`src/rtl/qr_array_scheduler_if.sv`:
```
// Handshake and data bundle between the QR array scheduler and its environment.
// The master side drives control and the load stream; the slave side is the scheduler.
interface qr_array_scheduler_if #(
  parameter int N          = 4,
  parameter int DATA_WIDTH = 20
);
  logic                           start_i;
  logic                           abort_i;
  logic                           in_valid_i;
  logic                           in_ready_o;
  logic signed [DATA_WIDTH-1:0]   in_data_i;
  logic        [N*DATA_WIDTH-1:0] a_o;
  logic        [N-1:0]            valid_o;
  logic                           rotates_o;
  logic                           clr_o;
  logic                           busy_o;
  logic                           done_o;

  modport master (
    output start_i, abort_i, in_valid_i, in_data_i,
    input  in_ready_o, a_o, valid_o, rotates_o, clr_o, busy_o, done_o
  );

  modport slave (
    input  start_i, abort_i, in_valid_i, in_data_i,
    output in_ready_o, a_o, valid_o, rotates_o, clr_o, busy_o, done_o
  );
endinterface

```
`src/rtl/qr_array_scheduler.sv`:
```
// Sequences one N x N QR decomposition through the systolic Givens-rotation array:
// buffers the matrix from a valid/ready stream, injects rows into the array columns
// with a one-slot skew per column, and drives the array-wide clear/rotate controls.
module qr_array_scheduler #(
  parameter int N            = 4,
  parameter int DATA_WIDTH   = 20,
  parameter int SLOT         = 4,
  parameter int DRAIN_CYCLES = 32
) (
  input logic               clk,
  input logic               rst_n,
  qr_array_scheduler_if.slave bus
);

  localparam int DEPTH   = N * N;
  localparam int RUN_LEN = (2 * N - 1) * SLOT;
  localparam int WPTR_W  = (DEPTH > 1) ? $clog2(DEPTH) : 1;
  localparam int RUN_W   = (RUN_LEN > 1) ? $clog2(RUN_LEN) : 1;
  localparam int DRAIN_W = $clog2(DRAIN_CYCLES + 1);

  localparam logic [WPTR_W-1:0]  WPTR_LAST  = WPTR_W'(DEPTH - 1);
  localparam logic [RUN_W-1:0]   RUN_LAST   = RUN_W'(RUN_LEN - 1);
  localparam logic [DRAIN_W-1:0] DRAIN_LAST = DRAIN_W'(DRAIN_CYCLES - 1);

  typedef enum logic [2:0] {
    IDLE,
    CLEAR,
    LOAD,
    RUN,
    DRAIN,
    DONE
  } state_t;

  state_t state;
  state_t state_next;

  logic [WPTR_W-1:0]  wptr;
  logic [RUN_W-1:0]   run_cnt;
  logic [DRAIN_W-1:0] drain_cnt;
  logic               abort_clr;

  logic signed [DATA_WIDTH-1:0] buf_mem [DEPTH];

  logic              abort_hit;
  logic              accept;
  int                slot_idx;
  int                phase;
  int                row;
  logic [WPTR_W-1:0] rd_idx;

  // Abort only matters outside IDLE and always beats a pending stream accept.
  assign abort_hit = bus.abort_i && (state != IDLE);
  assign accept    = (state == LOAD) && bus.in_valid_i && !bus.abort_i;

  // State register.
  always_ff @(posedge clk or negedge rst_n) begin
    if (!rst_n) begin
      state <= IDLE;
    end else begin
      state <= state_next;
    end
  end

  // Next-state decode; abort overrides every other transition.
  always_comb begin
    state_next = state;
    case (state)
      IDLE:    if (bus.start_i) state_next = CLEAR;
      CLEAR:   state_next = LOAD;
      LOAD:    if (accept && (wptr == WPTR_LAST)) state_next = RUN;
      RUN:     if (run_cnt == RUN_LAST) state_next = DRAIN;
      DRAIN:   if (drain_cnt == DRAIN_LAST) state_next = DONE;
      DONE:    state_next = IDLE;
      default: state_next = IDLE;
    endcase
    if (abort_hit) begin
      state_next = IDLE;
    end
  end

  // Write pointer, RUN/DRAIN cycle counters and the post-abort clear flag.
  always_ff @(posedge clk or negedge rst_n) begin
    if (!rst_n) begin
      wptr      <= '0;
      run_cnt   <= '0;
      drain_cnt <= '0;
      abort_clr <= 1'b0;
    end else begin
      abort_clr <= abort_hit;
      if (abort_hit) begin
        wptr      <= '0;
        run_cnt   <= '0;
        drain_cnt <= '0;
      end else begin
        if (accept) begin
          wptr <= (wptr == WPTR_LAST) ? '0 : wptr + 1'b1;
        end
        if (state == RUN) begin
          run_cnt <= (run_cnt == RUN_LAST) ? '0 : run_cnt + 1'b1;
        end else begin
          run_cnt <= '0;
        end
        if (state == DRAIN) begin
          drain_cnt <= (drain_cnt == DRAIN_LAST) ? '0 : drain_cnt + 1'b1;
        end else begin
          drain_cnt <= '0;
        end
      end
    end
  end

  // Matrix buffer; contents survive reset and are simply overwritten by the next load.
  always_ff @(posedge clk) begin
    if (accept) begin
      buf_mem[wptr] <= bus.in_data_i;
    end
  end

  // Output decode: column c injects row (slot - c) on the first cycle of each slot.
  always_comb begin
    bus.in_ready_o = (state == LOAD);
    bus.clr_o      = (state == CLEAR) || abort_clr;
    bus.rotates_o  = (state == RUN) || (state == DRAIN);
    bus.busy_o     = (state != IDLE);
    bus.done_o     = (state == DONE);
    bus.valid_o    = '0;
    bus.a_o        = '0;
    slot_idx       = int'(run_cnt) / SLOT;
    phase          = int'(run_cnt) % SLOT;
    row            = 0;
    rd_idx         = '0;
    if ((state == RUN) && (phase == 0)) begin
      for (int c = 0; c < N; c++) begin
        row = slot_idx - c;
        if ((row >= 0) && (row < N)) begin
          rd_idx                                  = WPTR_W'(row * N + c);
          bus.valid_o[c]                          = 1'b1;
          bus.a_o[c*DATA_WIDTH +: DATA_WIDTH]     = buf_mem[rd_idx];
        end
      end
    end
  end

endmodule
```
`src/flat_wrapper.sv`:
```
// flat-port wrapper written by rule: the top's interface ports become plain ports
module qr_array_scheduler_flat 
#(
  parameter int N            = 4,
  parameter int DATA_WIDTH   = 20,
  parameter int SLOT         = 4,
  parameter int DRAIN_CYCLES = 32
)
  (clk, rst_n, bus_start_i, bus_abort_i, bus_in_valid_i, bus_in_data_i, bus_in_ready_o, bus_a_o, bus_valid_o, bus_rotates_o, bus_clr_o, bus_busy_o, bus_done_o);
  qr_array_scheduler_if #(.N(N), .DATA_WIDTH(DATA_WIDTH)) bus_i ();
  input logic clk;
  input logic rst_n;
  input wire logic [$bits(bus_i.start_i)-1:0] bus_start_i;
  input wire logic [$bits(bus_i.abort_i)-1:0] bus_abort_i;
  input wire logic [$bits(bus_i.in_valid_i)-1:0] bus_in_valid_i;
  input wire logic [$bits(bus_i.in_data_i)-1:0] bus_in_data_i;
  output wire logic [$bits(bus_i.in_ready_o)-1:0] bus_in_ready_o;
  output wire logic [$bits(bus_i.a_o)-1:0] bus_a_o;
  output wire logic [$bits(bus_i.valid_o)-1:0] bus_valid_o;
  output wire logic [$bits(bus_i.rotates_o)-1:0] bus_rotates_o;
  output wire logic [$bits(bus_i.clr_o)-1:0] bus_clr_o;
  output wire logic [$bits(bus_i.busy_o)-1:0] bus_busy_o;
  output wire logic [$bits(bus_i.done_o)-1:0] bus_done_o;
  assign bus_i.start_i = bus_start_i;
  assign bus_i.abort_i = bus_abort_i;
  assign bus_i.in_valid_i = bus_in_valid_i;
  assign bus_i.in_data_i = bus_in_data_i;
  assign bus_in_ready_o = bus_i.in_ready_o;
  assign bus_a_o = bus_i.a_o;
  assign bus_valid_o = bus_i.valid_o;
  assign bus_rotates_o = bus_i.rotates_o;
  assign bus_clr_o = bus_i.clr_o;
  assign bus_busy_o = bus_i.busy_o;
  assign bus_done_o = bus_i.done_o;
  qr_array_scheduler #(.N(N), .DATA_WIDTH(DATA_WIDTH), .SLOT(SLOT), .DRAIN_CYCLES(DRAIN_CYCLES)) u_core (.clk(clk), .rst_n(rst_n), .bus(bus_i));
endmodule
```
`config.mk`:
```
export PLATFORM = asap7
export DESIGN_NAME = qr_array_scheduler_flat
export DESIGN_NICKNAME = d
export VERILOG_FILES = /design/src/rtl/qr_array_scheduler_if.sv /design/src/rtl/qr_array_scheduler.sv /design/src/flat_wrapper.sv
export SDC_FILE = /design/constraint.sdc
export NUM_CORES = 1
export LEC_CHECK = 0
export ABC_AREA = 1
export ABC_CLOCK_PERIOD_IN_PS = 690
export BUFFER_PORTS_ARGS = -buffer_cell BUFx4_ASAP7_75t_R
export CORE_ASPECT_RATIO = 1.4
export CORE_MARGIN = 0.5
export CORE_UTILIZATION = 60
export CORNER = TC
export DETAILED_ROUTE_END_ITERATION = 10
export PLACE_DENSITY = 0.81
export SLEW_MARGIN = 20
export SYNTH_ARGS = -nofsm -noshare
export SYNTH_HDL_FRONTEND = slang
export SYNTH_SLANG_ARGS = --single-unit
```
`constraint.sdc`:
```
# times in ps, capacitances in fF
create_clock -name clk -period 690 [get_ports clk]
set_clock_uncertainty 5 [all_clocks]
set_input_delay 138 -clock clk [delete_from_list [all_inputs] [get_ports clk]]
set_output_delay 138 -clock clk [all_outputs]
set_load 3 [all_outputs]
```
==> results of run 1 <==
==> sequential cells by signal (all words and copies together), names as in the netlist <==
signal,count
u_core.run_cnt,5
u_core.state,3
u_core.wptr,4
u_core.abort_clr,1
u_core.drain_cnt,6
u_core.buf_mem,320
==> Yosys cell counts, drive strengths merged, types with 2 or more instances <==
cell type	instances	share of area [%]
OAI21	326	15
DFFHQN	320	38
INV	310	5.5
NAND2	180	6.4
BUF	167	5.8
NAND3	161	10
AO22	140	7.5
OA21	85	3.5
NOR2	27	1.0
AND2	26	0.99
OAI22	20	1.2
DFFASRHQN	19	2.9
AND3	8	0.28
AO21	6	0.21
AND4	3	0.12
AOI21	3	0.14
NOR3	3	0.20
OR3	3	0.11
XOR2	2	0.13
==> worst min path at each step <==
stage                                  endpoint                  start
after floorplan           u_core.buf_mem[9][10]  u_core.buf_mem[9][10]
after global placement    u_core.buf_mem[8][13]  u_core.buf_mem[8][13]
after detailed placement   u_core.buf_mem[3][2]   u_core.buf_mem[3][2]
after CTS                 u_core.buf_mem[10][2]  u_core.buf_mem[10][2]
after global routing            u_core.state[0]                  rst_n
final                           u_core.state[0]                  rst_n
==> worst max-delay path: stages, from the launching register on <==
cell and delay (ps):
DFFASRHQNx1 82, INVx1 28, NOR2x1 48, BUFx3 70, AO22x1 48, OA21x2 25, BUFx4 28
==> routing by layer <==
metal / routed length [µm] / vias to the layer above / share of wire [%]
M3: 2440 / 699 / 54
M6: 0 / 0 / 0
M1: - / 5876 / -
M4: 405 / 70 / 9.0
M2: 1570 / 8420 / 35
M7: 0 / - / 0
M5: 70 / 0 / 1.6
==> metrics by stage <==
| stage | hold WS (ps) | instance area (µm²) | std cells |
|---|---|---|---|
| 2_1_floorplan | 45.3 | 247 | 1830 |
| 3_3_place_gp | 46.5 | 251 | 1969 |
| 3_5_place_dp | 47.0 | 251 | 1969 |
| 4_1_cts | 47.0 | 259 | 2001 |
| 5_1_grt | 43.8 | 259 | 2001 |
| 6_report | 45.9 | 259 | 2001 |
==> final cells by class <==
class	count	area, µm²	share of cell area [%]
Tie cell	19	0.831	0.321
Clock buffer	26	6.69	2.59
Clock inverter	6	0.787	0.304
Inverter	310	13.7	5.28
Multi-Input combinational cell	995	118	45.5
Timing Repair Buffer	130	13.3	5.14
Tap cell	176	5.13	1.98
Sequential cell	339	101	38.8
==> cell families (layout without fill, tap and decap cells) <==
logic type	Yosys count	after routing	synth area share, %
DFF	339	339	40.8
AOI/OAI and AO/OA	581	581	28.0
other	1	19	0.0178
xor gates and xnor gates	2	2	0.130
buffers and inverters	477	472	11.3
and+or+nand+nor	412	412	19.7
==> power by group through the flow <==
stage | sequential [mW] | combinational, mW | clock, mW
floorplan | 0.773 | 0.220 | 0
global placement | 0.778 | 0.249 | 0
detailed placement | 0.780 | 0.253 | 0
CTS | 0.760 | 0.253 | 0.413
global route | 0.761 | 0.265 | 0.427
finish | 0.758 | 0.252 | 0.411
==> impl_metrics.env, run 1 <==
export IMPL_area_delta_synth_final_pct=5.06
export IMPL_hpwl_mm=2.97
export IMPL_overflow=0
export IMPL_internal_power_mw=1.00
export IMPL_drv_slew=0
export IMPL_m4_usage_pct=1.52
export IMPL_dp_slack_ps=202
export IMPL_rsz0062_at_grt="false"
export IMPL_r2r_end="u_core.buf_mem[5][5]"
export IMPL_grt_pass1_vias=14100
export IMPL_via_count=15100
export IMPL_endpoint="bus_a_o[33]"
export IMPL_via_per_inst=7.53
export IMPL_gp_congestion=0.542
export IMPL_critPathKind="flip-flop to primary output"
export IMPL_nNetsFinal=1838
export IMPL_finalHoldViolCount=0
export IMPL_top_usage_layer="M3"
export IMPL_r2r_slack_ps=238
export IMPL_power_total_mw=1.42
export IMPL_p_seq_share_pct=53.4
export IMPL_cts_root_buf="BUFx8"
export IMPL_cp_startpoint="u_core.run_cnt[3]"
export IMPL_drt_initial_drc_count=320
export IMPL_pwr_share_comb_pct=17.7
export IMPL_min_period_ps=579
export IMPL_drc=0
export IMPL_reg2reg_from="u_core.state[1]"
export IMPL_finalSetupTns_ps=0
export IMPL_grt_use_m2_pct=27.6
export IMPL_core_um2=405
export IMPL_power_density_mw_per_mm2=5490
export IMPL_ir_drop_mv=3.62
export IMPL_cts_sinks=339
export IMPL_syn_inst=1812
export IMPL_die_h_um=25.0
export IMPL_cts_buffer_depth=3
export IMPL_insertion_delay_ps=88
export IMPL_postCtsHoldBufs=0
export IMPL_synth_cell_types=31
export IMPL_crit_fanout=46
export IMPL_cts_setup_buffers=0
export IMPL_yosysWarnings=1
export IMPL_required_ps=547
export IMPL_ys_ff_latch=339
export IMPL_drv_cap=0
export IMPL_mostFrequentLayoutCells="OAI21x1 (326), DFFHQNx1 (320), INVx1 (305)"
export IMPL_slew_headroom_pct=24.9
export IMPL_n_fill_cell=2073
export IMPL_grt_max_degree=81
export IMPL_start_util_pct=60.8
export IMPL_die_area_um2=453
export IMPL_async_reset_ff_share_pct=5.60
export IMPL_drive_gt1_share_pct=15.6
export IMPL_drt_wl_total_mm=4.48
export IMPL_port_buffers=113
export IMPL_numCtsBuffers=18
export IMPL_status="complete, no violations"
export IMPL_die_w_um=18.1
export IMPL_num_io_pins=114
export IMPL_clkPwrFrac_pct=28.9
export IMPL_n_antenna_cell=0
export IMPL_synth_ff_type="DFFHQNx1"
export IMPL_endpoint_kind="primary output"
export IMPL_worstMarginPinSlew_ps=240
export IMPL_use_m3_pct=27.9
export IMPL_setup_violations=0
export IMPL_cts_tree="done"
export IMPL_layout_commonest_cell="OAI21x1"
export IMPL_synth_area_um2=246
export IMPL_cp_start_kind="flip-flop"
export IMPL_clk_pin_slew_worst_paths_ps=21
export IMPL_p_leak_nw=254
export IMPL_worst_slack_ps=111
export IMPL_switching_share_pct=29.6
export IMPL_htreeDepth=1
export IMPL_fin_crit_sh_pct=83.9
export IMPL_avgSynthCellArea_um2=0.136
export IMPL_drt_wirelength_per_cell_um=2.24
export IMPL_cts_resized=0
export IMPL_final_util_pct=63.8
export IMPL_grt_pass1_wl_mm=7.15
export IMPL_switching_power_mw=0.421
export IMPL_cp_data_arrival_time_ps=436
export IMPL_fmax_mhz=1730
export IMPL_hp_class="input port to async pin"
export IMPL_rows=88
export IMPL_firstDrtPassIters=4
export IMPL_synth_seq_area_share_pct=40.8
export IMPL_ff2ff_path_depth=7
export IMPL_antenna_left=0
export IMPL_grt_usage_pct=12.2
Note: power is estimated with default switching activity, not from simulation.
==> run 2, diff against run 1 <==
--- a/config.mk
+++ b/config.mk
@@ -6,7 +6,7 @@
 export NUM_CORES = 1
 export LEC_CHECK = 0
 export ABC_AREA = 1
-export ABC_CLOCK_PERIOD_IN_PS = 690
+export ABC_CLOCK_PERIOD_IN_PS = 540
 export BUFFER_PORTS_ARGS = -buffer_cell BUFx4_ASAP7_75t_R
 export CORE_ASPECT_RATIO = 1.4
 export CORE_MARGIN = 0.5
==> constraint.sdc (replaced) <==
# times in ps, capacitances in fF
create_clock -name clk -period 540 [get_ports clk]
set_clock_uncertainty 5 [all_clocks]
set_input_delay 108 -clock clk [delete_from_list [all_inputs] [get_ports clk]]
set_output_delay 108 -clock clk [all_outputs]
set_load 3 [all_outputs]
==> run 2 against run 1 <==
Hold slack got worse by 31 ps. Via count increased by 1.3%. Clock-buffer cell count is the same. Non-clock buffer count is 16 higher. Sequential cell count did not move. Clock power rose by 37%. Setup slack lost 92 ps. Sequential share of layout area shrank 0.40 points. Sequential power up 28%.
==> impl_metrics.env, run 2 (synthesis results as in run 1) <==
export IMPL_dr_wl_m3_mm=2.55
export IMPL_ir_drop_mv=3.12
export IMPL_m4_length_um=444
export IMPL_n_antenna_cell=0
export IMPL_hpwl_mm=3.10
export IMPL_via_count=15300
export IMPL_layout_commonest_cell="OAI21x1"
export IMPL_htreeDepth=1
export IMPL_numCtsBuffers=18
export IMPL_dp_slack_ps=103
export IMPL_drv_cap=0
export IMPL_overflow=0
export IMPL_reg_top3="u_core.buf_mem: 320 flops, u_core.drain_cnt: 6 flops, u_core.run_cnt: 5 flops"
export IMPL_critPathKind="flip-flop to primary output"
export IMPL_cts_buffer_depth=3
export IMPL_n_fill_cell=2067
export IMPL_die_area_um2=453
export IMPL_cts_tree="done"
export IMPL_cts_root_buf="BUFx8"
export IMPL_drt_wl_total_mm=4.68
export IMPL_firstDrtPassIters=4
export IMPL_p_leak_nw=260
export IMPL_crit_fanout=28
export IMPL_status="complete, no violations"
export IMPL_via_per_inst=7.56
export IMPL_hp_class="input port to async pin"
export IMPL_grt_usage_pct=12.7
export IMPL_finalSetupTns_ps=0
export IMPL_postCtsHoldBufs=0
export IMPL_start_util_pct=60.8
export IMPL_largest_register="u_core.buf_mem"
export IMPL_rsz0062_at_grt="false"
export IMPL_port_buffers=113
export IMPL_worstMarginPinSlew_ps=219
export IMPL_cp_data_arrival_time_ps=408
export IMPL_drt_initial_drc_count=251
export IMPL_clk_pin_slew_worst_paths_ps=17
export IMPL_largest_reg_flops=320
export IMPL_antenna_left=0
export IMPL_num_io_pins=114
export IMPL_fmax_mhz=1920
export IMPL_area_delta_synth_final_pct=6.16
export IMPL_drt_wirelength_per_cell_um=2.32
export IMPL_cts_setup_buffers=0
export IMPL_power_density_mw_per_mm2=7100
export IMPL_cp_start_kind="flip-flop"
export IMPL_worst_slack_ps=18.7
export IMPL_grt_pass1_wl_mm=7.36
export IMPL_rows=88
export IMPL_mostFrequentLayoutCells="OAI21x1 (326), DFFHQNx1 (320), INVx1 (304)"
export IMPL_endpoint_kind="primary output"
export IMPL_die_h_um=25.0
export IMPL_nNetsFinal=1854
export IMPL_cts_sinks=339
export IMPL_core_um2=405
export IMPL_drc=0
export IMPL_fin_crit_sh_pct=96.5
export IMPL_drive_gt1_share_pct=16.4
export IMPL_min_period_ps=521
export IMPL_slew_headroom_pct=31.6
export IMPL_finalHoldViolCount=0
export IMPL_setup_violations=0
export IMPL_die_w_um=18.1
export IMPL_grt_pass1_vias=14300
export IMPL_wl_m2_mm=1.62
export IMPL_required_ps=427
export IMPL_grt_max_degree=76
export IMPL_drv_slew=0
export IMPL_maxUsedRoutingLayer="M5"
export IMPL_insertion_delay_ps=88
export IMPL_gp_congestion=0.541
[run 2: final timing paths]
| check | slack [ps] | from | cells past startpoint | end |
|---|---|---|---|---|
| max | 19 | u_core.run_cnt[3] | 5 | bus_a_o[24] |
| min | 15 | rst_n | 1 | u_core.drain_cnt[4] |
| max reg2reg | 124 | u_core.state[1] | 7 | u_core.buf_mem[13][2] |
| min reg2reg | 46 | u_core.buf_mem[15][16] | 1 | u_core.buf_mem[15][16] |
| max in group asynchronous | 489 | rst_n | 1 | u_core.drain_cnt[1] |
| min in group clk | 46 | u_core.buf_mem[15][16] | 1 | u_core.buf_mem[15][16] |
[run 2: repair_timing]
| action | 4_1_cts | 5_1_grt |
|---|---|---|
| endpoints found under the setup margin | 0 | 23 |
| gates resized for setup | 0 | 3 |
| endpoints found under the hold margin | 0 | 0 |
[run 2: critical path: stages (launching register included)]
cell,delay (ps)
DFFASRHQNx1,83
AND2x2,61
XOR2x2,47
AND2x2,53
OA21x2,36
BUFx4,27
[run 2: power by group]
part | internal (mW) | leakage, nW | switching (mW)
combinational | 0.124 | 176 | 0.201
sequential | 0.890 | 71.3 | 0.0774
clock | 0.298 | 12.4 | 0.267
[run 2: area by class of cell]
| type | count | area (µm²) | share of cell area, % |
|---|---|---|---|
| clock inverter | 6 | 0.816 | 0.312 |
| sequential | 339 | 101 | 38.4 |
| tap | 176 | 5.13 | 1.96 |
| timing repair buffer | 146 | 15.3 | 5.84 |
| tie | 19 | 0.831 | 0.318 |
| clock buffer | 26 | 7.41 | 2.83 |
| multi-input combinational | 995 | 118 | 45.1 |
| inverter | 310 | 13.7 | 5.23 |
[run 2: per-layer routing]
layer | track usage [%] | up-vias
M4 | 1.64 | 68
M7 | 0 | -
M3 | 29.2 | 760
M5 | 1.79 | 0
M6 | 0 | 0
M2 | 28.4 | 8520
M1 | - | 5908
[run 2: per-stage QoR]
step	std cells	area, µm²	total power [mW]	hold WS [ps]	util [%]
floorplan	1830	247	1.27	45.3	-
global route	2017	262	1.90	10.7	64.5
CTS	2017	261	1.86	14.0	64.5
global placement	1985	253	1.31	46.4	62.5
detailed placement	1985	253	1.32	46.8	62.5
finish	2017	262	1.86	15.0	64.5
==> run 3, diff against run 2 <==
--- a/config.mk
+++ b/config.mk
@@ -12,6 +12,7 @@
 export CORE_MARGIN = 0.5
 export CORE_UTILIZATION = 60
 export CORNER = TC
+export CTS_BUF_LIST = BUFx16f_ASAP7_75t_R
 export DETAILED_ROUTE_END_ITERATION = 10
 export PLACE_DENSITY = 0.81
 export SLEW_MARGIN = 20
==> run 3 against run 2 <==
Largest cell class unchanged. Maximum frequency fell by 2.5%. Global-route usage barely moved. Power fell by 0.92%. Wire length fell by 0.34%. Clock-buffer cell count fell by 5. Sequential share of layout area rose by 0.062 points. Register-to-register slack got worse by 9 ps.
==> impl_metrics.env, run 3 (synthesis results as in run 1) <==
export IMPL_cts_sinks=339
export IMPL_cp_start_kind="flip-flop"
export IMPL_via_count=15300
export IMPL_overflow=0
export IMPL_critPathKind="flip-flop to primary output"
export IMPL_rows=88
export IMPL_drc=0
export IMPL_cts_buffer_depth=3
export IMPL_drt_wl_total_mm=4.67
export IMPL_layout_commonest_cell="OAI21x1"
export IMPL_drv_slew=0
export IMPL_htreeDepth=1
export IMPL_rsz0062_at_grt="false"
export IMPL_p_leak_nw=259
export IMPL_endpoint_kind="primary output"
export IMPL_die_w_um=18.1
export IMPL_setup_violations=0
export IMPL_min_period_ps=535
export IMPL_fmax_mhz=1870
export IMPL_grt_max_degree=76
export IMPL_drv_cap=0
export IMPL_cp_data_arrival_time_ps=422
export IMPL_power_density_mw_per_mm2=7050
export IMPL_antenna_left=0
export IMPL_hpwl_mm=3.10
export IMPL_dp_cells=1985
export IMPL_core_um2=405
export IMPL_worstMarginPinSlew_ps=219
export IMPL_cts_tree="done"
export IMPL_nNetsFinal=1854
export IMPL_cts_root_buf="BUFx16f"
export IMPL_cts_resized=0
export IMPL_drt_initial_drc_count=222
export IMPL_grt_pass1_vias=14300
export IMPL_fin_crit_sh_pct=99.0
export IMPL_status="complete, no violations"
export IMPL_finalSetupTns_ps=0
export IMPL_numCtsBuffers=18
export IMPL_insertion_delay_ps=72
export IMPL_largest_reg_flops=320
export IMPL_largest_register="u_core.buf_mem"
export IMPL_finalHoldViolCount=0
export IMPL_postCtsHoldBufs=0
export IMPL_crit_fanout=55
export IMPL_n_antenna_cell=0
export IMPL_firstDrtPassIters=6
export IMPL_drt_wirelength_per_cell_um=2.31
export IMPL_cts_setup_buffers=0
export IMPL_start_util_pct=60.8
export IMPL_layout_cells_non_filler=2017
export IMPL_hp_class="input port to async pin"
export IMPL_port_buffers=113
export IMPL_mostFrequentLayoutCells="OAI21x1 (326), DFFHQNx1 (320), INVx1 (305)"
export IMPL_grt_pass1_wl_mm=7.35
export IMPL_reg_top3="u_core.buf_mem: 320 flops, u_core.drain_cnt: 6 flops, u_core.run_cnt: 5 flops"
export IMPL_slew_headroom_pct=31.5
export IMPL_required_ps=427
export IMPL_area_delta_synth_final_pct=5.99
export IMPL_via_per_inst=7.59
export IMPL_gp_congestion=0.541
export IMPL_clk_pin_slew_worst_paths_ps=17
export IMPL_ir_drop_mv=3.09
export IMPL_die_h_um=25.0
export IMPL_drive_gt1_share_pct=16.3
export IMPL_die_area_um2=453
export IMPL_num_io_pins=114
export IMPL_grt_usage_pct=12.7
==> run 3: per-layer routing <==
layer	global-route usage, %	routed length [µm]	up-vias
M1	-	-	5908
M2	28.3	1630	8569
M3	29.2	2540	757
M4	1.59	425	75
M5	1.79	72	0
M6	0	0	0
M7	0	0	-
==> run 3: layout make-up <==
| type | instances | area (µm²) |
|---|---|---|
| clock buffers | 21 | 6.74 |
| clock inverters | 11 | 1.11 |
| fillers | 2079 | 144 |
| inverters | 310 | 13.7 |
| multi-input cells | 995 | 118 |
| flip-flops and latches | 339 | 101 |
| well taps | 176 | 5.13 |
| tie cells | 19 | 0.831 |
| repair buffers | 146 | 15.2 |
==> run 3: worst max-delay path, cell delays in order (launching register included) <==
cell,delay (ps)
DFFASRHQNx1,83
INVx1,29
NOR2x1,29
BUFx3,48
AO22x1,59
OA21x2,27
BUFx4,29
==> run 3: power breakdown <==
group | internal [mW] | switching, mW
combinational | 0.124 | 0.201
sequential | 0.891 | 0.0775
clock | 0.278 | 0.269
total | 1.29 | 0.548
==> run 3: final timing paths <==
kind                            slack (ps)  cells past startpoint                   start                     end
min in group clk                        46                      1  u_core.buf_mem[15][16]  u_core.buf_mem[15][16]
worst max-delay path                     5                      6       u_core.run_cnt[3]             bus_a_o[53]
worst min-delay path                    34                      1                   rst_n     u_core.drain_cnt[4]
worst min register to register          46                      1  u_core.buf_mem[15][16]  u_core.buf_mem[15][16]
max in group asynchronous              473                      1                   rst_n     u_core.drain_cnt[1]
worst max register to register         115                      7         u_core.state[1]    u_core.buf_mem[9][0]
==> run 3: through the flow <==
step	util [%]	hold slack (ps)	power (mW)	area (µm²)	worst slack, ps
finish	64.4	33.6	1.84	261	5.18
global route	64.4	29.5	1.88	261	8.98
global placement	62.5	46.4	1.31	253	105
floorplan	-	45.3	1.27	247	174
detailed placement	62.5	46.8	1.32	253	103
CTS	64.4	31.4	1.85	261	20.7
